This run uses the IHP SG13G2 PDK with a modified .lib file. The gates' delay, capacitance and power values were changed, so the results differ from those of the original IHP SG13G2. The other PDK files (.lef, .gds, wire RC) are unchanged.

$ cat src/rtl/lock_ctrl_fsm_pkg.sv
// Shared types and constants for the keypad lock controller.
// Holds the FSM state encoding, digit limit, defaults and the wrong-count display helper.
package lock_pkg;

    typedef enum logic [2:0] {
        S_IDLE  = 3'd0,
        S_SET   = 3'd1,
        S_CHECK = 3'd2,
        S_OPEN  = 3'd3,
        S_LOCK  = 3'd4
    } lock_state_t;

    localparam logic [3:0] KEY_DIGIT_MAX = 4'd9;

    localparam int DEF_MAX_DIGITS  = 4;
    localparam int DEF_OPEN_CYCLES = 1000;
    localparam int DEF_MAX_WRONG   = 3;

    // Thermometer code for the wrong-attempt LEDs.
    function automatic logic [2:0] wrong_therm(input logic [1:0] w);
        case (w)
            2'd0:    wrong_therm = 3'b000;
            2'd1:    wrong_therm = 3'b001;
            2'd2:    wrong_therm = 3'b011;
            default: wrong_therm = 3'b111;
        endcase
    endfunction

endpackage

$ cat src/rtl/lock_ctrl_fsm_btn_rise.sv
// Rising-edge detector for the three front-panel buttons.
// A button held through reset release reads as an edge on the first cycle.
module btn_rise (
    input  logic       clk,
    input  logic       rst,
    input  logic [2:0] btn,
    output logic [2:0] rise
);

    generate
        for (genvar gi = 0; gi < 3; gi++) begin : g_bit
            logic hist_reg;

            always_ff @(posedge clk or posedge rst) begin
                if (rst) begin
                    hist_reg <= 1'b0;
                end else begin
                    hist_reg <= btn[gi];
                end
            end

            assign rise[gi] = btn[gi] & ~hist_reg;
        end
    endgenerate

endmodule

$ cat src/rtl/lock_ctrl_fsm.sv
// Keypad password lock sequencer: password storage, entry buffer, compare,
// wrong-attempt counter, open timer and registered status/display outputs.
module lock_ctrl_fsm
    import lock_pkg::*;
#(
    parameter int MAX_DIGITS  = DEF_MAX_DIGITS,
    parameter int OPEN_CYCLES = DEF_OPEN_CYCLES,
    parameter int MAX_WRONG   = DEF_MAX_WRONG
) (
    input  logic        clk,
    input  logic        rst,
    input  logic        set,
    input  logic        check,
    input  logic        confirm,
    input  logic        key_valid,
    input  logic [3:0]  key_code,
    output logic        set_led,
    output logic [2:0]  ledwrong,
    output logic        unlock,
    output logic        alarm,
    output logic [31:0] disp_digits,
    output logic [7:0]  disp_mask
);

    localparam int TW = (OPEN_CYCLES > 1) ? $clog2(OPEN_CYCLES) : 1;

    logic [2:0] rise;
    logic       set_rise, check_rise, confirm_rise;

    btn_rise u_btn_rise (
        .clk  (clk),
        .rst  (rst),
        .btn  ({confirm, check, set}),
        .rise (rise)
    );

    assign set_rise     = rise[0];
    assign check_rise   = rise[1];
    assign confirm_rise = rise[2];

    lock_state_t state_reg, state_next;
    logic [31:0] buf_reg, buf_next;
    logic [7:0]  mask_reg, mask_next;
    logic [3:0]  cnt_reg, cnt_next;
    logic [31:0] pw_buf_reg, pw_buf_next;
    logic [3:0]  pw_len_reg, pw_len_next;
    logic        pw_valid_reg, pw_valid_next;
    logic [1:0]  wrong_reg, wrong_next;
    logic [TW-1:0] timer_reg, timer_next;
    logic        set_led_reg, unlock_reg, alarm_reg;
    logic [2:0]  ledwrong_reg;

    logic       digit;
    logic       in_entry;
    logic       match;
    logic [1:0] wrong_inc;

    assign digit     = key_valid && (key_code <= KEY_DIGIT_MAX);
    assign in_entry  = (state_reg == S_SET) || (state_reg == S_CHECK);
    // Unused upper nibbles are always zero in both buffers, so a full-width compare is exact.
    assign match     = (cnt_reg == pw_len_reg) && (buf_reg == pw_buf_reg);
    assign wrong_inc = wrong_reg + 2'd1;

    always_comb begin
        state_next    = state_reg;
        pw_buf_next   = pw_buf_reg;
        pw_len_next   = pw_len_reg;
        pw_valid_next = pw_valid_reg;
        wrong_next    = wrong_reg;
        timer_next    = timer_reg;

        case (state_reg)
            S_IDLE: begin
                if (set_rise && !pw_valid_reg) begin
                    state_next = S_SET;
                end else if (check_rise && pw_valid_reg) begin
                    state_next = S_CHECK;
                end
            end
            S_SET: begin
                if (confirm_rise) begin
                    if (cnt_reg != 4'd0) begin
                        pw_buf_next   = buf_reg;
                        pw_len_next   = cnt_reg;
                        pw_valid_next = 1'b1;
                        wrong_next    = 2'd0;
                    end
                    state_next = S_IDLE;
                end
            end
            S_CHECK: begin
                if (confirm_rise) begin
                    if (match) begin
                        wrong_next = 2'd0;
                        timer_next = TW'(OPEN_CYCLES - 1);
                        state_next = S_OPEN;
                    end else begin
                        wrong_next = wrong_inc;
                        state_next = (wrong_inc >= 2'(MAX_WRONG)) ? S_LOCK : S_IDLE;
                    end
                end
            end
            S_OPEN: begin
                if (set_rise) begin
                    state_next = S_SET;
                end else if (timer_reg == '0) begin
                    state_next = S_IDLE;
                end else begin
                    timer_next = timer_reg - 1'b1;
                end
            end
            S_LOCK: begin
                state_next = S_LOCK;
            end
            default: begin
                state_next = S_IDLE;
            end
        endcase
    end

    // Any state change enters or leaves an entry state, or passes through idle/open
    // where the buffer is already empty, so clearing on every transition is safe.
    always_comb begin
        buf_next  = buf_reg;
        mask_next = mask_reg;
        cnt_next  = cnt_reg;
        if (state_next != state_reg) begin
            buf_next  = '0;
            mask_next = '0;
            cnt_next  = '0;
        end else if (in_entry && digit && (cnt_reg < 4'(MAX_DIGITS))) begin
            buf_next  = {buf_reg[27:0], key_code};
            mask_next = {mask_reg[6:0], 1'b1};
            cnt_next  = cnt_reg + 4'd1;
        end
    end

    always_ff @(posedge clk or posedge rst) begin
        if (rst) begin
            state_reg    <= S_IDLE;
            buf_reg      <= '0;
            mask_reg     <= '0;
            cnt_reg      <= '0;
            pw_buf_reg   <= '0;
            pw_len_reg   <= '0;
            pw_valid_reg <= 1'b0;
            wrong_reg    <= '0;
            timer_reg    <= '0;
            set_led_reg  <= 1'b0;
            unlock_reg   <= 1'b0;
            alarm_reg    <= 1'b0;
            ledwrong_reg <= '0;
        end else begin
            state_reg    <= state_next;
            buf_reg      <= buf_next;
            mask_reg     <= mask_next;
            cnt_reg      <= cnt_next;
            pw_buf_reg   <= pw_buf_next;
            pw_len_reg   <= pw_len_next;
            pw_valid_reg <= pw_valid_next;
            wrong_reg    <= wrong_next;
            timer_reg    <= timer_next;
            set_led_reg  <= (state_next == S_SET);
            unlock_reg   <= (state_next == S_OPEN);
            alarm_reg    <= (state_next == S_LOCK);
            ledwrong_reg <= (state_next == S_LOCK) ? 3'b111 : wrong_therm(wrong_next);
        end
    end

    assign set_led     = set_led_reg;
    assign unlock      = unlock_reg;
    assign alarm       = alarm_reg;
    assign ledwrong    = ledwrong_reg;
    assign disp_digits = buf_reg;
    assign disp_mask   = mask_reg;

endmodule

$ cat config.mk
export PLATFORM = ihp-sg13g2
export DESIGN_NAME = lock_ctrl_fsm
export DESIGN_NICKNAME = d
export VERILOG_FILES = /design/src/rtl/lock_ctrl_fsm_pkg.sv /design/src/rtl/lock_ctrl_fsm_btn_rise.sv /design/src/rtl/lock_ctrl_fsm.sv
export SDC_FILE = /design/constraint.sdc
export NUM_CORES = 1
export LEC_CHECK = 0
export BUFFER_PORTS_ARGS = -buffer_cell sg13g2_buf_2
export CAP_MARGIN = 20
export CORE_MARGIN = 25
export CORE_UTILIZATION = 45
export DETAILED_ROUTE_END_ITERATION = 8
export LIB_FILES = /design/modified/sg13g2_stdcell_typ_1p20V_25C.lib
export PLACE_DENSITY = 0.69
export SYNTH_ARGS = -nofsm -noshare
export SYNTH_HDL_FRONTEND = slang
export SYNTH_SLANG_ARGS = --single-unit
$ cat constraint.sdc
create_clock -name clk -period 2.7 [get_ports clk]
set_clock_uncertainty 0.1 [all_clocks]
set_input_delay 0.27 -clock clk [delete_from_list [all_inputs] [get_ports clk]]
set_output_delay 0.27 -clock clk [all_outputs]
set_load 0.05 [all_outputs]
$ cat ihp-sg13g2_excerpts/config.mk
# Some lines of ihp-sg13g2/config.mk
# A value set with ?= is a default, which the design's own settings replace.
export DONT_USE_CELLS += \
sg13g2_lgcp_1 \
sg13g2_sighold \
sg13g2_slgcp_1 \
sg13g2_dfrbp_2
export CORE_MARGIN ?= 17.5
export PLACE_DENSITY ?= 0.65
export MIN_ROUTING_LAYER    ?= Metal2
export MAX_ROUTING_LAYER    ?= Metal5
$ cat ihp-sg13g2_excerpts/tech.lef
# Some lines of ihp-sg13g2/lef/sg13g2_tech.lef
LAYER Metal1
  TYPE ROUTING ;
  DIRECTION HORIZONTAL ;
  PITCH 0.42 ;
  WIDTH 0.16 ;
END Metal1
LAYER Metal2
  TYPE ROUTING ;
  DIRECTION VERTICAL ;
  PITCH 0.48 ;
  WIDTH 0.20 ;
END Metal2
LAYER Metal3
  TYPE ROUTING ;
  DIRECTION HORIZONTAL ;
  PITCH 0.42 ;
  WIDTH 0.20 ;
END Metal3
LAYER Metal4
  TYPE ROUTING ;
  DIRECTION VERTICAL ;
  PITCH 0.48 ;
  WIDTH 0.20 ;
END Metal4
LAYER Metal5
  TYPE ROUTING ;
  DIRECTION HORIZONTAL ;
  PITCH 0.42 ;
  WIDTH 0.20 ;
END Metal5
# Some lines of ihp-sg13g2/lef/sg13g2_stdcell.lef
SITE CoreSite
  CLASS CORE ;
  SIZE 0.48 BY 3.78 ;
END CoreSite
$ cat ihp-sg13g2_excerpts/setRC.tcl
# Some lines of ihp-sg13g2/setRC.tcl
# kohm/um and pF/um, for estimates until the routed wires are extracted.
set_layer_rc -layer Metal2 -resistance 2.53519E-03 -capacitance 1.69121E-04
set_layer_rc -layer Metal3 -resistance 1.54329E-03 -capacitance 1.82832E-04
set_layer_rc -layer Metal4 -resistance 6.31424E-04 -capacitance 1.66454E-04
set_layer_rc -layer Metal5 -resistance 6.84051E-04 -capacitance 8.57431E-05
set_wire_rc -signal -resistance 2.07259E-03 -capacitance 1.73072E-04
set_wire_rc -clock -resistance 2.48603E-03 -capacitance 1.44812E-04
$ cat ihp-sg13g2_excerpts/modified/cells.lib
/* modified .lib (not the original values) */
/* An excerpt, not the whole library; the values are the modified ones that the flow read. Cells:
   for some kinds of gate, the type with the most total area after synthesis of run 1. It also
   covers part of the worst setup path after layout of run 1. Some of that path's arcs have their
   delay table, with only the index points near the path's slews and loads. Where several tables fit
   an arc's edges, the slowest sets its delay; tables that set no delay on this path are left out.
   The other tables are samples, cut to their first index points. Everything else is left out. */
/* /design/modified/sg13g2_stdcell_typ_1p20V_25C.lib (modified) */
library (sg13g2_stdcell_typ_1p20V_25C) {
  delay_model : table_lookup;
  capacitive_load_unit (1,pf);
  leakage_power_unit : "1pW";
  time_unit : "1ns";
  voltage_unit : "1V";
  nom_voltage : 1.2;
  power_lut_template (POWER_7x7ds1) {
    variable_1 : input_transition_time;
    variable_2 : total_output_net_capacitance;
  }
  lu_table_template (TIMING_DELAY_7x7ds1) {
    variable_1 : input_net_transition;
    variable_2 : total_output_net_capacitance;
  }
  power_lut_template (passive_POWER_7x1ds1) {
    variable_1 : input_transition_time;
  }
  cell (sg13g2_a21oi_1) {
    area : 9.072;
    cell_leakage_power : 140.807;
    pin (Y) {
      direction : "output";
      function : "!((A1*A2)+B1)";
      max_capacitance : 0.3;
    }
    pin (A1) {
      direction : "input";
      capacitance : 0.0037674;
    }
    pin (A2) {
      direction : "input";
      capacitance : 0.00381186;
    }
    pin (B1) {
      direction : "input";
      capacitance : 0.00359786;
    }
  }
  cell (sg13g2_a22oi_1) {
    area : 10.8486;
    pin (Y) {
      direction : "output";
      function : "!((A1*A2)+(B1*B2))";
      max_capacitance : 0.3;
      timing () {
        related_pin : "B2";
        timing_sense : negative_unate;
        timing_type : combinational;
        when : "(A1 * !A2)";
        cell_rise (TIMING_DELAY_7x7ds1) {
          index_1 ("0.0966, 0.174");
          index_2 ("0.001, 0.0234");
          values ( \
            "0.0751839, 0.21232", \
            "0.0925121, 0.245362" \
          );
        }
      }
    }
    pin (A1) {
      direction : "input";
      capacitance : 0.00387951;
    }
    pin (A2) {
      direction : "input";
      capacitance : 0.00386961;
    }
    pin (B1) {
      direction : "input";
      capacitance : 0.00379734;
    }
    pin (B2) {
      direction : "input";
      capacitance : 0.00376924;
    }
  }
  cell (sg13g2_and2_1) {
    area : 9.072;
    cell_leakage_power : 277.972;
    pin (X) {
      direction : "output";
      function : "(A*B)";
      max_capacitance : 0.3;
    }
    pin (A) {
      direction : "input";
      capacitance : 0.00256799;
    }
    pin (B) {
      direction : "input";
      capacitance : 0.00256148;
    }
  }
  cell (sg13g2_and4_1) {
    area : 14.5152;
    pin (X) {
      direction : "output";
      function : "(A*B*C*D)";
      max_capacitance : 0.3;
      timing () {
        related_pin : "D";
        timing_sense : positive_unate;
        timing_type : combinational;
        cell_rise (TIMING_DELAY_7x7ds1) {
          index_1 ("0.3294, 0.6408, 1.263");
          index_2 ("0.001, 0.0234");
          values ( \
            "0.331758, 0.463106", \
            "0.40294, 0.541604", \
            "0.496082, 0.655056" \
          );
        }
      }
    }
    pin (A) {
      direction : "input";
      capacitance : 0.00239347;
    }
    pin (B) {
      direction : "input";
      capacitance : 0.00252075;
    }
    pin (C) {
      direction : "input";
      capacitance : 0.0025161;
    }
    pin (D) {
      direction : "input";
      capacitance : 0.00252414;
    }
  }
  cell (sg13g2_buf_1) {
    area : 7.2576;
    pin (X) {
      direction : "output";
      function : "A";
      max_capacitance : 0.3;
      timing () {
        related_pin : "A";
        timing_sense : positive_unate;
        timing_type : combinational;
        cell_fall (TIMING_DELAY_7x7ds1) {
          index_1 ("0.3294, 0.6408, 1.263");
          index_2 ("0.001, 0.0234");
          values ( \
            "0.196433, 0.287992", \
            "0.249632, 0.351163", \
            "0.314211, 0.433502" \
          );
        }
      }
    }
    pin (A) {
      direction : "input";
      capacitance : 0.00278397;
    }
  }
  cell (sg13g2_buf_16) {
    area : 45.36;
    cell_leakage_power : 2521.41;
    pin (X) {
      direction : "output";
      function : "A";
      max_capacitance : 4.8;
    }
    pin (A) {
      direction : "input";
      capacitance : 0.0209714;
    }
  }
  cell (sg13g2_dfrbpq_1) {
    area : 48.9888;
    cell_leakage_power : 612.619;
    pin (Q) {
      direction : "output";
      function : "IQ";
      max_capacitance : 0.3;
      timing () {
        related_pin : "CLK";
        timing_sense : non_unate;
        timing_type : rising_edge;
        cell_fall (TIMING_DELAY_7x7ds1) {
          index_1 ("0.0186, 0.0966");
          index_2 ("0.0234, 0.039");
          values ( \
            "0.211209, 0.246168", \
            "0.249322, 0.284419" \
          );
        }
      }
    }
    pin (CLK) {
      direction : "input";
      capacitance : 0.00282507;
      internal_power () {
        rise_power (passive_POWER_7x1ds1) {
          index_1 ("0.0186, 0.0966, 0.174");
          values ( \
            "0.0108259, 0.0104473, 0.0104732" \
          );
        }
      }
    }
    pin (D) {
      direction : "input";
      capacitance : 0.00144801;
    }
    pin (RESET_B) {
      direction : "input";
      capacitance : 0.00518839;
    }
    ff (IQ,IQN) {
      clear : "RESET_B'";
      clocked_on : "CLK";
      next_state : "D";
    }
  }
  cell (sg13g2_inv_1) {
    area : 5.4432;
    cell_leakage_power : 115.926;
    pin (Y) {
      direction : "output";
      function : "!(A)";
      max_capacitance : 0.3;
      timing () {
        related_pin : "A";
        timing_sense : negative_unate;
        timing_type : combinational;
        cell_rise (TIMING_DELAY_7x7ds1) {
          index_1 ("0.0186, 0.0966, 0.174");
          index_2 ("0.001, 0.0234, 0.039");
          values ( \
            "0.0180969, 0.0747093, 0.112761", \
            "0.0350534, 0.112094, 0.151661", \
            "0.0435242, 0.141706, 0.185889" \
          );
        }
      }
    }
    pin (A) {
      direction : "input";
      capacitance : 0.0025807;
    }
  }
  cell (sg13g2_mux2_1) {
    area : 18.144;
    cell_leakage_power : 504.995;
    pin (X) {
      direction : "output";
      function : "(!S*A0)+(S*A1)";
      max_capacitance : 0.3;
      timing () {
        related_pin : "A0";
        timing_sense : positive_unate;
        timing_type : combinational;
        cell_rise (TIMING_DELAY_7x7ds1) {
          index_1 ("0.0186, 0.0966");
          index_2 ("0.001, 0.0234, 0.039");
          values ( \
            "0.0676534, 0.128128, 0.16614", \
            "0.0980647, 0.158824, 0.196918" \
          );
        }
      }
      internal_power () {
        related_pin : "S";
        rise_power (POWER_7x7ds1) {
          index_1 ("0.0186, 0.0966, 0.174");
          index_2 ("0.001, 0.0234");
          values ( \
            "0.0148859, 0.0155101", \
            "0.0147361, 0.0153286", \
            "0.0146849, 0.0151614" \
          );
        }
      }
    }
    pin (A0) {
      direction : "input";
      capacitance : 0.00322544;
    }
    pin (A1) {
      direction : "input";
      capacitance : 0.00334615;
    }
    pin (S) {
      direction : "input";
      capacitance : 0.00585836;
    }
  }
  cell (sg13g2_nand2_1) {
    area : 7.2576;
    cell_leakage_power : 118.619;
    pin (Y) {
      direction : "output";
      function : "!(A*B)";
      max_capacitance : 0.3;
    }
    pin (A) {
      direction : "input";
      capacitance : 0.00303023;
    }
    pin (B) {
      direction : "input";
      capacitance : 0.00312703;
    }
  }
  cell (sg13g2_nand4_1) {
    area : 10.8864;
    pin (Y) {
      direction : "output";
      function : "!(A*B*C*D)";
      max_capacitance : 0.3;
      timing () {
        related_pin : "A";
        timing_sense : negative_unate;
        timing_type : combinational;
        cell_fall (TIMING_DELAY_7x7ds1) {
          index_1 ("0.0186, 0.0966");
          index_2 ("0.039, 0.0648");
          values ( \
            "0.401761, 0.628301", \
            "0.439561, 0.666649" \
          );
        }
      }
    }
    pin (A) {
      direction : "input";
      capacitance : 0.00301458;
    }
    pin (B) {
      direction : "input";
      capacitance : 0.00316086;
    }
    pin (C) {
      direction : "input";
      capacitance : 0.00318052;
    }
    pin (D) {
      direction : "input";
      capacitance : 0.00314931;
    }
  }
  cell (sg13g2_nor3_1) {
    area : 9.072;
    cell_leakage_power : 157.84;
    pin (Y) {
      direction : "output";
      function : "!(A+B+C)";
      max_capacitance : 0.3;
    }
    pin (A) {
      direction : "input";
      capacitance : 0.00289054;
    }
    pin (B) {
      direction : "input";
      capacitance : 0.00290137;
    }
    pin (C) {
      direction : "input";
      capacitance : 0.00278281;
    }
  }
  cell (sg13g2_nor4_1) {
    area : 10.8864;
    pin (Y) {
      direction : "output";
      function : "!(A+B+C+D)";
      max_capacitance : 0.3;
      timing () {
        related_pin : "B";
        timing_sense : negative_unate;
        timing_type : combinational;
        cell_rise (TIMING_DELAY_7x7ds1) {
          index_1 ("0.0186, 0.0966, 0.174");
          index_2 ("0.001, 0.0234");
          values ( \
            "0.157582, 0.536499", \
            "0.19317, 0.573832", \
            "0.216969, 0.603658" \
          );
        }
      }
    }
    pin (A) {
      direction : "input";
      capacitance : 0.00286728;
    }
    pin (B) {
      direction : "input";
      capacitance : 0.00288288;
    }
    pin (C) {
      direction : "input";
      capacitance : 0.00285344;
    }
    pin (D) {
      direction : "input";
      capacitance : 0.00271929;
    }
  }
  cell (sg13g2_o21ai_1) {
    area : 9.072;
    cell_leakage_power : 148.169;
    pin (Y) {
      direction : "output";
      function : "!((A1+A2)*B1)";
      max_capacitance : 0.3;
      timing () {
        related_pin : "A1";
        timing_sense : negative_unate;
        timing_type : combinational;
        cell_rise (TIMING_DELAY_7x7ds1) {
          index_1 ("0.0186, 0.0966");
          index_2 ("0.001, 0.0234, 0.039");
          values ( \
            "0.0695152, 0.232572, 0.344223", \
            "0.0991622, 0.266273, 0.378219" \
          );
        }
      }
    }
    pin (A1) {
      direction : "input";
      capacitance : 0.00313554;
    }
    pin (A2) {
      direction : "input";
      capacitance : 0.00310676;
    }
    pin (B1) {
      direction : "input";
      capacitance : 0.00298496;
    }
  }
  cell (sg13g2_or4_1) {
    area : 14.5152;
    cell_leakage_power : 161.342;
    pin (X) {
      direction : "output";
      function : "(A+B+C+D)";
      max_capacitance : 0.3;
      timing () {
        related_pin : "A";
        timing_sense : positive_unate;
        timing_type : combinational;
        cell_rise (TIMING_DELAY_7x7ds1) {
          index_1 ("0.0186, 0.0966, 0.174");
          index_2 ("0.001, 0.0234");
          values ( \
            "0.0817355, 0.166001", \
            "0.133862, 0.217943", \
            "0.169883, 0.255458" \
          );
        }
      }
    }
    pin (A) {
      direction : "input";
      capacitance : 0.00344184;
    }
    pin (B) {
      direction : "input";
      capacitance : 0.00332121;
    }
    pin (C) {
      direction : "input";
      capacitance : 0.00327764;
    }
    pin (D) {
      direction : "input";
      capacitance : 0.00316845;
    }
  }
  cell (sg13g2_xor2_1) {
    area : 14.5152;
    cell_leakage_power : 195.906;
    pin (X) {
      direction : "output";
      function : "(A^B)";
      max_capacitance : 0.3;
      timing () {
        related_pin : "A";
        timing_sense : positive_unate;
        timing_type : combinational;
        when : "!B";
        cell_fall (TIMING_DELAY_7x7ds1) {
          index_1 ("0.0186, 0.0966");
          index_2 ("0.001, 0.0234");
          values ( \
            "0.0788912, 0.134271", \
            "0.104924, 0.161216" \
          );
        }
      }
      internal_power () {
        related_pin : "B";
        rise_power (POWER_7x7ds1) {
          index_1 ("0.0186, 0.0966, 0.174");
          index_2 ("0.001, 0.0234, 0.039");
          values ( \
            "0.00949958, 0.00893984, 0.00865046", \
            "0.00856797, 0.00849376, 0.00830679", \
            "0.0083599, 0.00838821, 0.008251" \
          );
        }
      }
    }
    pin (A) {
      direction : "input";
      capacitance : 0.00551546;
    }
    pin (B) {
      direction : "input";
      capacitance : 0.00493019;
    }
  }
}
(results with the modified .lib)
Yosys cells after proc, flatten, opt, wreduce, memory -nomap -nowiden

Cells that the tools add are included.

Register bits: 105
Latch bits: 0
Bits in writable memories: 0
Memory bits (read-only): 0
Input bits: 10
Output and inout bits: 46
Logic and storage cells: 87
Memories kept: 0

Add/sub/neg operators: 3
Multiply operators: 0
Div/mod/pow operators: 0
Magnitude comparators: 3
Eq/ne operators: 16
Shift-type cells: 0
Mux-type cells: 27
Bitwise gates (word level): 6
Reductions and logical operators: 16

Operators with widths:

| cell                                                                  | count |
|---|---|
| 32-bit 2-to-1 mux                                                     | 2 |
| 10-bit 2-to-1 mux                                                     | 4 |
| 32-bit equality test                                                  | 1 |
| 3-bit 2-to-1 mux                                                      | 9 |
| 10-bit one-hot mux with 2 select lines                                | 1 |
| 8-bit 2-to-1 mux                                                      | 2 |
| 3-bit one-hot mux with 5 select lines                                 | 1 |
| 10-bit logical NOT                                                    | 1 |
| 10-bit by 1-bit subtractor with 10-bit output, second input constant  | 1 |
| 3-bit by 2-bit equality test with 1-bit output, second input constant | 3 |
| 3-bit one-hot mux with 3 select lines                                 | 1 |
| 2-bit 2-to-1 mux                                                      | 4 |
| 4-bit 2-to-1 mux                                                      | 2 |
| 2-bit inequality test, second input constant                          | 4 |
| 3-bit by 1-bit equality test with 1-bit output, second input constant | 2 |
| 3-bit equality test, second input constant                            | 2 |
| 1-bit logical AND                                                     | 6 |
| 5-bit AND reduction                                                   | 1 |
| 4-bit by 1-bit adder with 4-bit output, second input constant         | 1 |
| 4-bit equality test                                                   | 1 |
| 4-bit <= comparator, second input constant                            | 1 |
| 4-bit by 3-bit < comparator with 1-bit output, second input constant  | 1 |
| 2-bit one-hot mux with 2 select lines                                 | 1 |
| 2-bit nonzero test                                                    | 2 |
| 13 further kinds                                                      | 17 |

Depth between registers and ports, before layout

Gate-level depths: netlist of run 1.

Depth after elaboration: 8
Depth in mapped cells: 8
Mapped depth without buffers: 5

Hierarchy

From an unflattened synthesis of run 1, not the netlist that was laid out.

Cells, all modules: 502
Area, all modules: 10149.6 sq um

Modules (own cells, without submodules):

| module        | instances | cells an instance | area each (sq um) | sequential area each (sq um) |
|---|---|---|---|---|
| lock_ctrl_fsm | 1         | 495               | 9959.1            | 4947.9 |
| btn_rise      | 1         | 7                 | 190.5             | 147.0 |

Least setup slack after synthesis of run 1

OpenSTA, ideal clock, no wires.

Kind: reg-to-reg
Start: reg alarm (netlist name)
End: reg buf_reg[12] (netlist: disp_digits[12])
Library setup time: 129 ps
Data arrival time: 1637 ps
Required time: 2471 ps
Path slack: 834 ps
Stages on the path, launching flop included: 9
Buffers on the path: 3
Period minus slack after synthesis: 1866 ps
Cell sequence: dfrbpq_1 buf_4 nand2b_2 nor2_2 and2_1 nor4_2 buf_8 buf_16 nor3_1

RTL lines:

| item                   | RTL line             | source |
|---|---|---|
| end signal: assignment | lock_ctrl_fsm.sv:155 | `buf_reg <= buf_next;` |
| end: declaration       | lock_ctrl_fsm.sv:42  | `logic [31:0] buf_reg, buf_next;` |

Worst setup path in the final report of run 1

Start: reg buf_reg[31] (netlist: disp_digits[31])
End: reg timer_reg[8]

Word-level cells in the longest chain between the ends: 4

Ends and longest elaborated chain:

| item                                   | RTL line             | source |
|---|---|---|
| 32-bit equality test                   | lock_ctrl_fsm.sv:61  | `assign match = (cnt_reg == pw_len_reg) && (buf_reg == pw_buf_reg);` |
| 1-bit logical AND                      | lock_ctrl_fsm.sv:61  |  |
| 2-bit inequality test (no source line) | -                    |  |
| 5-bit AND reduction (no source line)   | -                    |  |
| end signal: assignment                 | lock_ctrl_fsm.sv:162 | `timer_reg <= timer_next;` |
| end: declaration                       | lock_ctrl_fsm.sv:49  | `logic [TW-1:0] timer_reg, timer_next;` |

Every way passes these cells.
A chain may end at the register's enable or synchronous reset.

Use of the excerpt's cells after synthesis of run 1

Instances and area:

| library cell     | count | total area (sq um) |
|---|---|---|
| dfrbpq_1         | 104   | 5094.8 |
| mux2_1           | 35    | 635.0 |
| xor2_1           | 38    | 551.6 |
| and2_1           | 49    | 444.5 |
| a21oi_1          | 47    | 426.4 |
| nor3_1           | 46    | 417.3 |
| buf_16           | 4     | 181.4 |
| nor4_1           | 10    | 108.9 |
| o21ai_1          | 11    | 99.8 |
| a22oi_1          | 9     | 97.6 |
| nand2_1          | 13    | 94.3 |
| buf_1            | 9     | 65.3 |
| nand4_1          | 4     | 43.5 |
| inv_1            | 6     | 32.7 |
| and4_1           | 2     | 29.0 |
| or4_1            | 2     | 29.0 |
| other types (18) | 78    | 898.1 |
| all cells        | 467   | 9249.5 |

Worst setup path after layout of run 1, arc by arc

With extracted wires. A load is pins plus wire; the timer also models wire resistance, so a delay can differ from the table's value at that load.

Kind: reg-to-reg
Clock arrival at the launching flip-flop: 0.5146 ns

Arc by arc:

| library cell | pins   | edges      | input wire delay (ns) | slew at the input (ns) | output load (pF) | arc delay (ns) |
|---|---|---|---|---|---|---|
| dfrbpq_1     | CLK->Q | rise->fall | 0.0000                | 0.0517                 | 0.0271           | 0.2355 |
| xor2_1       | A->X   | fall->fall | 0.0004                | 0.0898                 | 0.0070           | 0.1176 |
| nor4_1       | B->Y   | fall->rise | 0.0001                | 0.0611                 | 0.0148           | 0.4104 |
| and4_1       | D->X   | rise->rise | 0.0004                | 0.4192                 | 0.0049           | 0.3753 |
| nand4_1      | A->Y   | rise->fall | 0.0000                | 0.0786                 | 0.0453           | 0.4852 |
| buf_1        | A->X   | fall->fall | 0.0011                | 0.5804                 | 0.0187           | 0.3180 |
| a22oi_1      | B2->Y  | fall->rise | 0.0002                | 0.1153                 | 0.0073           | 0.1188 |

Data arrival time: 2.5777 ns
Required time: 2.9816 ns
Path slack: 0.4039 ns

(results with the modified .lib)
==> reports/metrics.cfg, run 1 <==
[grt]
overflow=0
antenna_found_initial=0
grt_max_degree=17
grt_pass1_vias=4012
gr-usage-all-layers_pct=6.30
grt_pass1_wl_microns=26700

[synthesis]
mappedNetlistNets=477
synth_ff_type=dfrbpq_1
synthCells=467
synth.avg_cell_area_sq_um=19.8
synth-seq-cells=104
synth_area_sq_mm=0.00925
synth_warnings=1
synth-seq-area-share_pct=55.1
ys_types=34

[sta]
max_freq_mhz=436
period_share_pct=85.0
min_period_ps=2300
finalSetupTns_ps=0
slew_headroom_pct=76.9
hold_violations=0
max_slew.worst_pin.slew_ps=580
drv_slew=0
rsz0062_at_grt=false
setup_violations=0
drv_fanout=1

[cts]
worst_setup_hold_path_clk_slew_ps=50
clockBufferDepth=2
cts-root-buf=buf_8
htreeDepth=4
cts.sinks=104
cts_buffers=17
cts_hold_buf=7
worstSkewPairLatency_ps=520
cts_resized=0
cts_tree=done
postCtsSetupBuffers=0

[final_layout]
final_cell_area_sq_mm=0.0106
n_antenna_cell=0
drive_above_1_share_pct=15.4
synthToLayoutAreaGrowth_pct=15.1
seq_area_sq_mm=0.00509
multi_input_area_sq_mm=0.00365
fillers=1076
nets=588

[drt]
vias=3734
drt-initial-drc-count=190
dr.pass1.iters=4
wl_per_cell_microns=28.8
wl_microns=16800
via_per_inst=6.39
drc_errors=0
antenna_left=0

[worst_setup_path]
reg2reg_slack_ps=400
worstSetupStartpointType=flip-flop
required_ps=2980
arrival_ps=2580
r2r_cells=6
slowest_stage=nand4_1
critPathKind=flip-flop to flip-flop
path_max_fanout=7
critPathCaptureType=flip-flop
path_cells=xor2_1 -> nor4_1 -> and4_1 -> nand4_1 -> buf_1 -> a22oi_1
slowest_delay_ps=490

[floorplan]
ioPinCount=56
row_count=37
die_h_microns=193
core_sq_mm=0.0199
initial_core_util_pct=46.4
nWellTaps=0
dieArea_sq_mm=0.0374
dieWidth_microns=193

[power]
p_int_mw=2.91
combPwrFrac_pct=1.3
p_seq_share_pct=59.0
power_density_mw_per_mm2=321
peakVddDrop_uv=2050
p_leak_nw=1220
pwr-share-clk_pct=39.7
switchingPower_mw=0.513
switching_share_pct=15.0

[run_status]
violations=fanout limit
status=finished, violations left

[min_path]
min-delay-path-class=input port to async pin

[placed_design]
globalplace.congestion=0.501
dp_hpwl_microns=12600
placed_cell_area_sq_mm=0.00973
port_buffers=55

[run]
cap_violations=0

[worst max-delay path: cells and delay by family, from the launching register on]
family | cells | cell delay (ps)
AND/OR/NAND/NOR | 3 | 1280
buffers and inverters | 1 | 320
flip-flops | 1 | 240
XOR/XNOR | 1 | 120
AO/OA/AOI/OAI | 1 | 120
[metrics by stage]
step / power [mW] / worst slack, ps / hold slack (ps) / std cells / utilization [%]
3_5_place_dp: 2.09 / 367 / 198 / 552 / 48.8
4_1_cts: 3.44 / 356 / 29.5 / 584 / 53.4
5_1_grt: 3.50 / 160 / 31.6 / 584 / 53.4
2_1_floorplan: 2.08 / 508 / 178 / 467 / -
3_3_place_gp: 2.09 / 452 / 192 / 552 / 48.8
6_report: 3.42 / 404 / 38.9 / 584 / 53.4
[worst paths after layout]
check / start / end
worst max register to register: disp_digits[31] / timer_reg[8]
worst max-delay path: disp_digits[31] / timer_reg[8]
max in group asynchronous: rst / disp_digits[16]
worst min register to register: pw_len_reg[3] / pw_len_reg[3]
worst min-delay path: rst / pw_buf_reg[19]
min in group clk: pw_len_reg[3] / pw_len_reg[3]
[Yosys cell counts (3+ instances only)]
master | instances | share of area, %
inv_1 | 6 | 0.35
xor2_1 | 38 | 6.0
mux2_1 | 35 | 6.9
nand2_1 | 13 | 1.0
nor3_2 | 7 | 1.2
buf_2 | 5 | 0.49
o21ai_1 | 11 | 1.1
nand3_1 | 8 | 0.78
nor2b_1 | 7 | 0.69
and2_1 | 49 | 4.8
buf_16 | 4 | 2.0
nand2b_1 | 6 | 0.59
nor4_1 | 10 | 1.2
buf_4 | 11 | 1.7
nor4_2 | 3 | 0.71
nor2_1 | 15 | 1.2
dfrbpq_1 | 104 | 55
nor3_1 | 46 | 4.5
buf_1 | 9 | 0.71
a21oi_1 | 47 | 4.6
a22oi_1 | 9 | 1.1
a21o_1 | 3 | 0.41
nand4_1 | 4 | 0.47
[cells in the final DEF (no fill, tap or decap), types with 4 or more instances in the layout]
master and count:
a21oi_1 47, a22oi_1 9, and2_1 49, buf_1 62
buf_16 16, buf_2 60, dfrbpq_1 104, dlygate4sd3_1 7
inv_1 6, mux2_1 35, nand2_1 13, nand2b_1 6
nand3_1 8, nand4_1 4, nor2_1 15, nor2b_1 7
nor3_1 46, nor3_2 7, nor4_1 10, o21ai_1 11
xor2_1 38
[power groups by stage]
stage | Combinational [mW] | Sequential [mW] | Clock (mW)
5_1_grt | 0.0482 | 2.02 | 1.43
4_1_cts | 0.0445 | 2.02 | 1.38
3_5_place_dp | 0.0385 | 2.05 | 0
2_1_floorplan | 0.0211 | 2.06 | 0
6_report | 0.0439 | 2.02 | 1.36
3_3_place_gp | 0.0375 | 2.05 | 0
[per-layer routing]
metal / global-route usage (%) / vias up / wire (microns)
Metal3: 9.98 / 50 / 7530
Metal4: 0.109 / 2 / 306
Metal5: 0 / - / 16
Metal1: - / 1949 / -
Metal2: 15.7 / 1733 / 8940
[cells by family after synthesis]
group                  share of synthesized area (%)
AND/OR/NAND/NOR                                 18.8
flip-flops                                      55.1
AO/OA/AOI/OAI                                   7.47
XOR/XNOR                                        6.28
buffers and inverters                           5.49
multiplexers                                    6.87
[area by class of cell]
cell class | instances | area share, %
multi-input cells | 327 | 34.3
inverters | 6 | 0.307
clock buffers | 25 | 7.58
flip-flops and latches | 104 | 47.9
repair buffers | 122 | 10.0
Power figures use the tool's default switching activity.
==> run 2: changes to the inputs <==
--- a/config.mk
+++ b/config.mk
@@ -10,6 +10,7 @@
 export CORE_MARGIN = 25
 export CORE_UTILIZATION = 45
 export DETAILED_ROUTE_END_ITERATION = 8
+export HOLD_SLACK_MARGIN = 0.15
 export LIB_FILES = /design/modified/sg13g2_stdcell_typ_1p20V_25C.lib
 export PLACE_DENSITY = 0.69
 export SYNTH_ARGS = -nofsm -noshare
==> constraint.sdc (replaced) <==
create_clock -name clk -period 2.7 [get_ports clk]
set_clock_uncertainty 0.1 [all_clocks]
set_input_delay 0.27 -clock clk [delete_from_list [all_inputs] [get_ports clk]]
set_output_delay 0.27 -clock clk [all_outputs]
set_load 0.005 [all_outputs]
(results with the modified .lib)
==> reports/metrics.cfg, run 2 (same netlist as run 1, synthesis figures left out) <==
[min_path]
min-delay-path-class=flip-flop to flip-flop
hold_path_depth=2
hp-start=pw_len_reg[3]
holdPathEnd=pw_len_reg[3]

[placed_design]
dp_hpwl_microns=12600
place_worst_setup_slack_ps=367
port_buffers=55
placed_cell_area_sq_mm=0.00973
globalplace.congestion=0.501
dp_cells=552

[cts]
cts_buffers=17
worstSkewPairLatency_ps=520
cts_tree=done
cts-root-buf=buf_8
htreeDepth=4
cts.sinks=104
postCtsSetupBuffers=0
worst_setup_hold_path_clk_slew_ps=50
clockBufferDepth=2
cts_resized=0

[power]
pwr-share-clk_pct=39.7
p_leak_nw=1220
p_int_mw=2.91
power.total_mw=3.42
combPwrFrac_pct=1.3
switching_share_pct=15.1
peakVddDrop_uv=2060
switchingPower_mw=0.516
power_density_mw_per_mm2=321
p_seq_share_pct=59.0

[drt]
via_per_inst=6.37
wl_per_cell_microns=28.7
drt-initial-drc-count=175
wl_microns=16800
route.metal4.wl_microns=274
vias=3729
wl_metal3_microns=7540
dr.pass1.iters=4
antenna_left=0
drc_errors=0
drt-metal2-wl_microns=8970

[sta]
max_freq_mhz=436
slew_headroom_pct=76.8
hold_slack_ps=211
max_slew.worst_pin.slew_ps=581
fin_ws_ps=405
min_period_ps=2290
drv_slew=0
hold_violations=0
finalSetupTns_ps=0
drv_fanout=1
setup_violations=0
rsz0062_at_grt=false
period_share_pct=85.0

[grt]
overflow=0
antenna_found_initial=0
gr-usage-all-layers_pct=6.30
grt_pass1_wl_microns=26700
grt_max_degree=17
grt_pass1_vias=4017

[floorplan]
die_h_microns=193
dieArea_sq_mm=0.0374
nWellTaps=0
dieWidth_microns=193
ioPinCount=56
row_count=37
core_sq_mm=0.0199
initial_core_util_pct=46.4

[worst_setup_path]
cp_top_family=simple AND/OR/NAND/NOR gates
worstReg2RegStart=disp_digits[31]
worstSetupStartpointType=flip-flop
crit_buf_inv=1
critPathCaptureType=flip-flop
slowest_delay_ps=490
arrival_ps=2580
path_cells=xor2_1 -> nor4_1 -> and4_1 -> nand4_1 -> buf_1 -> a22oi_1
path_max_fanout=7
r2r_cells=6
critPathKind=flip-flop to flip-flop
slowest_stage=nand4_1
required_ps=2980
rr_endpoint=timer_reg[8]
reg2reg_slack_ps=410

[final_layout]
layout_common_cells=dfrbpq_1, buf_1, buf_2
drive_above_1_share_pct=15.4
utilization_pct=53.5
layout_commonest_cell=dfrbpq_1
final_cell_area_sq_mm=0.0107
synthToLayoutAreaGrowth_pct=15.3
stdcell_count=585
n_antenna_cell=0
nets=589

[run_status]
violations=fanout limit
status=finished, violations left

[run]
cap_violations=0

==> run 2: cell count changes in the layout (fill, tap and decap cells not counted) <==
cell and change:
dlygate4sd3_1 +1
==> run 2: metal layers <==
metal / global-route usage (%) / share of wire, % / vias to the layer above
Metal1: - / - / 1949
Metal3: 9.99 / 45 / 52
Metal2: 15.7 / 53 / 1724
Metal5: 0 / 0.10 / -
Metal4: 0.109 / 1.6 / 4
==> run 2: how the worst max path moves through the flow <==
stage	from	end	slack [ps]	cells past startpoint
6_report	disp_digits[31]	timer_reg[8]	410	6
5_1_grt	disp_digits[31]	timer_reg[8]	160	6
4_1_cts	disp_digits[31]	timer_reg[8]	360	6
3_5_place_dp	disp_digits[31]	timer_reg[8]	370	6
3_3_place_gp	disp_digits[31]	timer_reg[7]	450	6
2_1_floorplan	rst	alarm	510	1
==> run 2: timing repair <==
action | 4_1_cts | 5_1_grt
setup endpoints to repair | 0 | 0
hold buffers | 8 | 0
hold endpoints to repair | 15 | 0
==> run 2: power groups by stage <==
stage	sequential [mW]	clock [mW]	combinational, mW
global route	2.02	1.43	0.0491
floorplan	2.06	0	0.0211
detailed placement	2.05	0	0.0385
CTS	2.02	1.38	0.0454
global placement	2.05	0	0.0375
finish	2.02	1.36	0.0447
==> run 2: final cells by class <==
cell class	instances	area [sq um]
Inverter	6	32.7
Timing Repair Buffer	123	1080
Fill cell	1075	9280
Multi-Input combinational cell	327	3650
Sequential cell	104	5090
Clock buffer	25	807
==> run 2: worst reg2reg max path: stages (launching register included) <==
cell,delay (ps)
dfrbpq_1,240
xor2_1,120
nor4_1,410
and4_1,380
nand4_1,490
buf_1,320
a22oi_1,120
==> run 3: changes to the inputs <==
--- a/config.mk
+++ b/config.mk
@@ -12,7 +12,7 @@
 export DETAILED_ROUTE_END_ITERATION = 8
 export HOLD_SLACK_MARGIN = 0.15
 export LIB_FILES = /design/modified/sg13g2_stdcell_typ_1p20V_25C.lib
-export PLACE_DENSITY = 0.69
+export PLACE_DENSITY = 0.72
 export SYNTH_ARGS = -nofsm -noshare
 export SYNTH_HDL_FRONTEND = slang
 export SYNTH_SLANG_ARGS = --single-unit
==> constraint.sdc (replaced) <==
create_clock -name clk -period 1.87 [get_ports clk]
set_clock_uncertainty 0.1 [all_clocks]
set_input_delay 0.187 -clock clk [delete_from_list [all_inputs] [get_ports clk]]
set_output_delay 0.187 -clock clk [all_outputs]
set_load 0.005 [all_outputs]
(results with the modified .lib)
==> reports/metrics.cfg, run 3 (same netlist as run 1, synthesis figures left out) <==
[worst_setup_path]
crit_buf_inv=2
slowest_delay_ps=310
path_cells=nor4_2 -> nand3_1 -> and2_1 -> nor4_2 -> buf_2 -> buf_1 -> nor3_1
r2r_cells=7
crit_cells=7
slowest_stage=buf_2
startpoint=timer_reg[3]
critPathCaptureType=flip-flop
path_max_fanout=7
critPathKind=flip-flop to flip-flop
arrival_ps=2170
worstReg2RegStart=timer_reg[3]
cp_top_family=simple AND/OR/NAND/NOR gates
crit_path_frequent_cell=nor4_2
required_ps=2170
worstSetupStartpointType=flip-flop

[placed_design]
place_worst_setup_slack_ps=-77.5
dp_cells=617
dp_hpwl_microns=14000
placed_cell_area_sq_mm=0.0104
port_buffers=55
globalplace.congestion=0.514

[power]
power_density_mw_per_mm2=427
power.total_mw=4.95
peakVddDrop_uv=6730
p_leak_nw=1140

[sta]
min_period_ps=1880
finalSetupTns_ps=-21.7
drv_fanout=1
slew_headroom_pct=85.4
max_slew.worst_pin.slew_ps=366
rsz0062_at_grt=true
fin_ws_ps=-8.01
hold_violations=0
hold_slack_ps=218
max_freq_mhz=532
setup_violations=5
drv_slew=0
period_share_pct=100

[final_layout]
stdcell_count=656
utilization_pct=58.1
final_cell_area_sq_mm=0.0116
nets=660
synthToLayoutAreaGrowth_pct=25.3
layout_commonest_cell=dfrbpq_1
layout_common_cells=dfrbpq_1, buf_1, buf_2
drive_above_1_share_pct=22.6
n_antenna_cell=0

[cts]
clockBufferDepth=2
worst_setup_hold_path_clk_slew_ps=50
htreeDepth=4
worstSkewPairLatency_ps=520
cts_buffers=17
cts_tree=done
cts-root-buf=buf_8
cts.sinks=104

[min_path]
hold_path_depth=2
hp-start=pw_len_reg[3]
min-delay-path-class=flip-flop to flip-flop

[grt]
antenna_found_initial=0
gr-usage-all-layers_pct=6.88
grt_pass1_wl_microns=29200
grt_max_degree=17
grt_pass1_vias=4172
overflow=0

[floorplan]
initial_core_util_pct=46.4
dieWidth_microns=193
die_h_microns=193
core_sq_mm=0.0199
row_count=37
dieArea_sq_mm=0.0374
nWellTaps=0
ioPinCount=56

[drt]
antenna_left=0
drt-initial-drc-count=230
wl_per_cell_microns=28.5
vias=4125
drc_errors=0
wl_microns=18700
via_per_inst=6.29
dr.pass1.iters=4

[run]
cap_violations=0

[run_status]
violations=fanout limit, setup timing
status=finished, violations left

-- run 3: cell count changes in the layout (fill, tap and decap cells not counted), sizes merged --
cell         change
dlygate4sd3      +1
buf             +70
-- run 3: worst register-to-register path: cells and delay by family, from the launching register on --
| kind | cells | stage delay (ps) |
|---|---|---|
| buffers and inverters | 2 | 500 |
| flip-flops | 1 | 200 |
| AND/OR/NAND/NOR | 5 | 950 |
-- run 3: repair_timing --
action,4_1_cts,5_1_grt
gates resized for setup,9,27
setup buffers,1,5
hold endpoints to repair,24,0
pin swaps,6,17
hold buffers,9,0
setup endpoints to repair,26,56
-- run 3: area by class of cell --
class                           instances  area, sq um
Clock buffer                           25          807
Sequential cell                       104         5110
Fill cell                            1036         8350
Inverter                                6         34.5
Multi-Input combinational cell        327         3750
Timing Repair Buffer                  194         1890
-- run 3: path summary, 6_finish.rpt --
kind | endpoint | slack, ps
hold / removal | pw_len_reg[3] | 220
setup / recovery | disp_digits[30] | -8
min in group asynchronous | disp_mask[6] | 460
hold reg to reg | pw_len_reg[3] | 220
setup reg to reg | disp_digits[30] | -8
max in group asynchronous | disp_digits[11] | 490
-- run 3: report_power, final --
part | internal (mW) | switching, mW | total (mW)
registers | 2.91 | 0.00187 | 2.92
logic | 0.0278 | 0.0415 | 0.0695
clock network | 1.26 | 0.705 | 1.96
total | 4.20 | 0.748 | 4.95
-- run 3: layer usage --
layer / vias up / global-route usage, % / routed length [microns]
Metal1: 2095 / - / -
Metal2: 1909 / 18.3 / 10200
Metal3: 117 / 10.1 / 7880
Metal5: - / 0 / 17
Metal4: 4 / 0 / 612
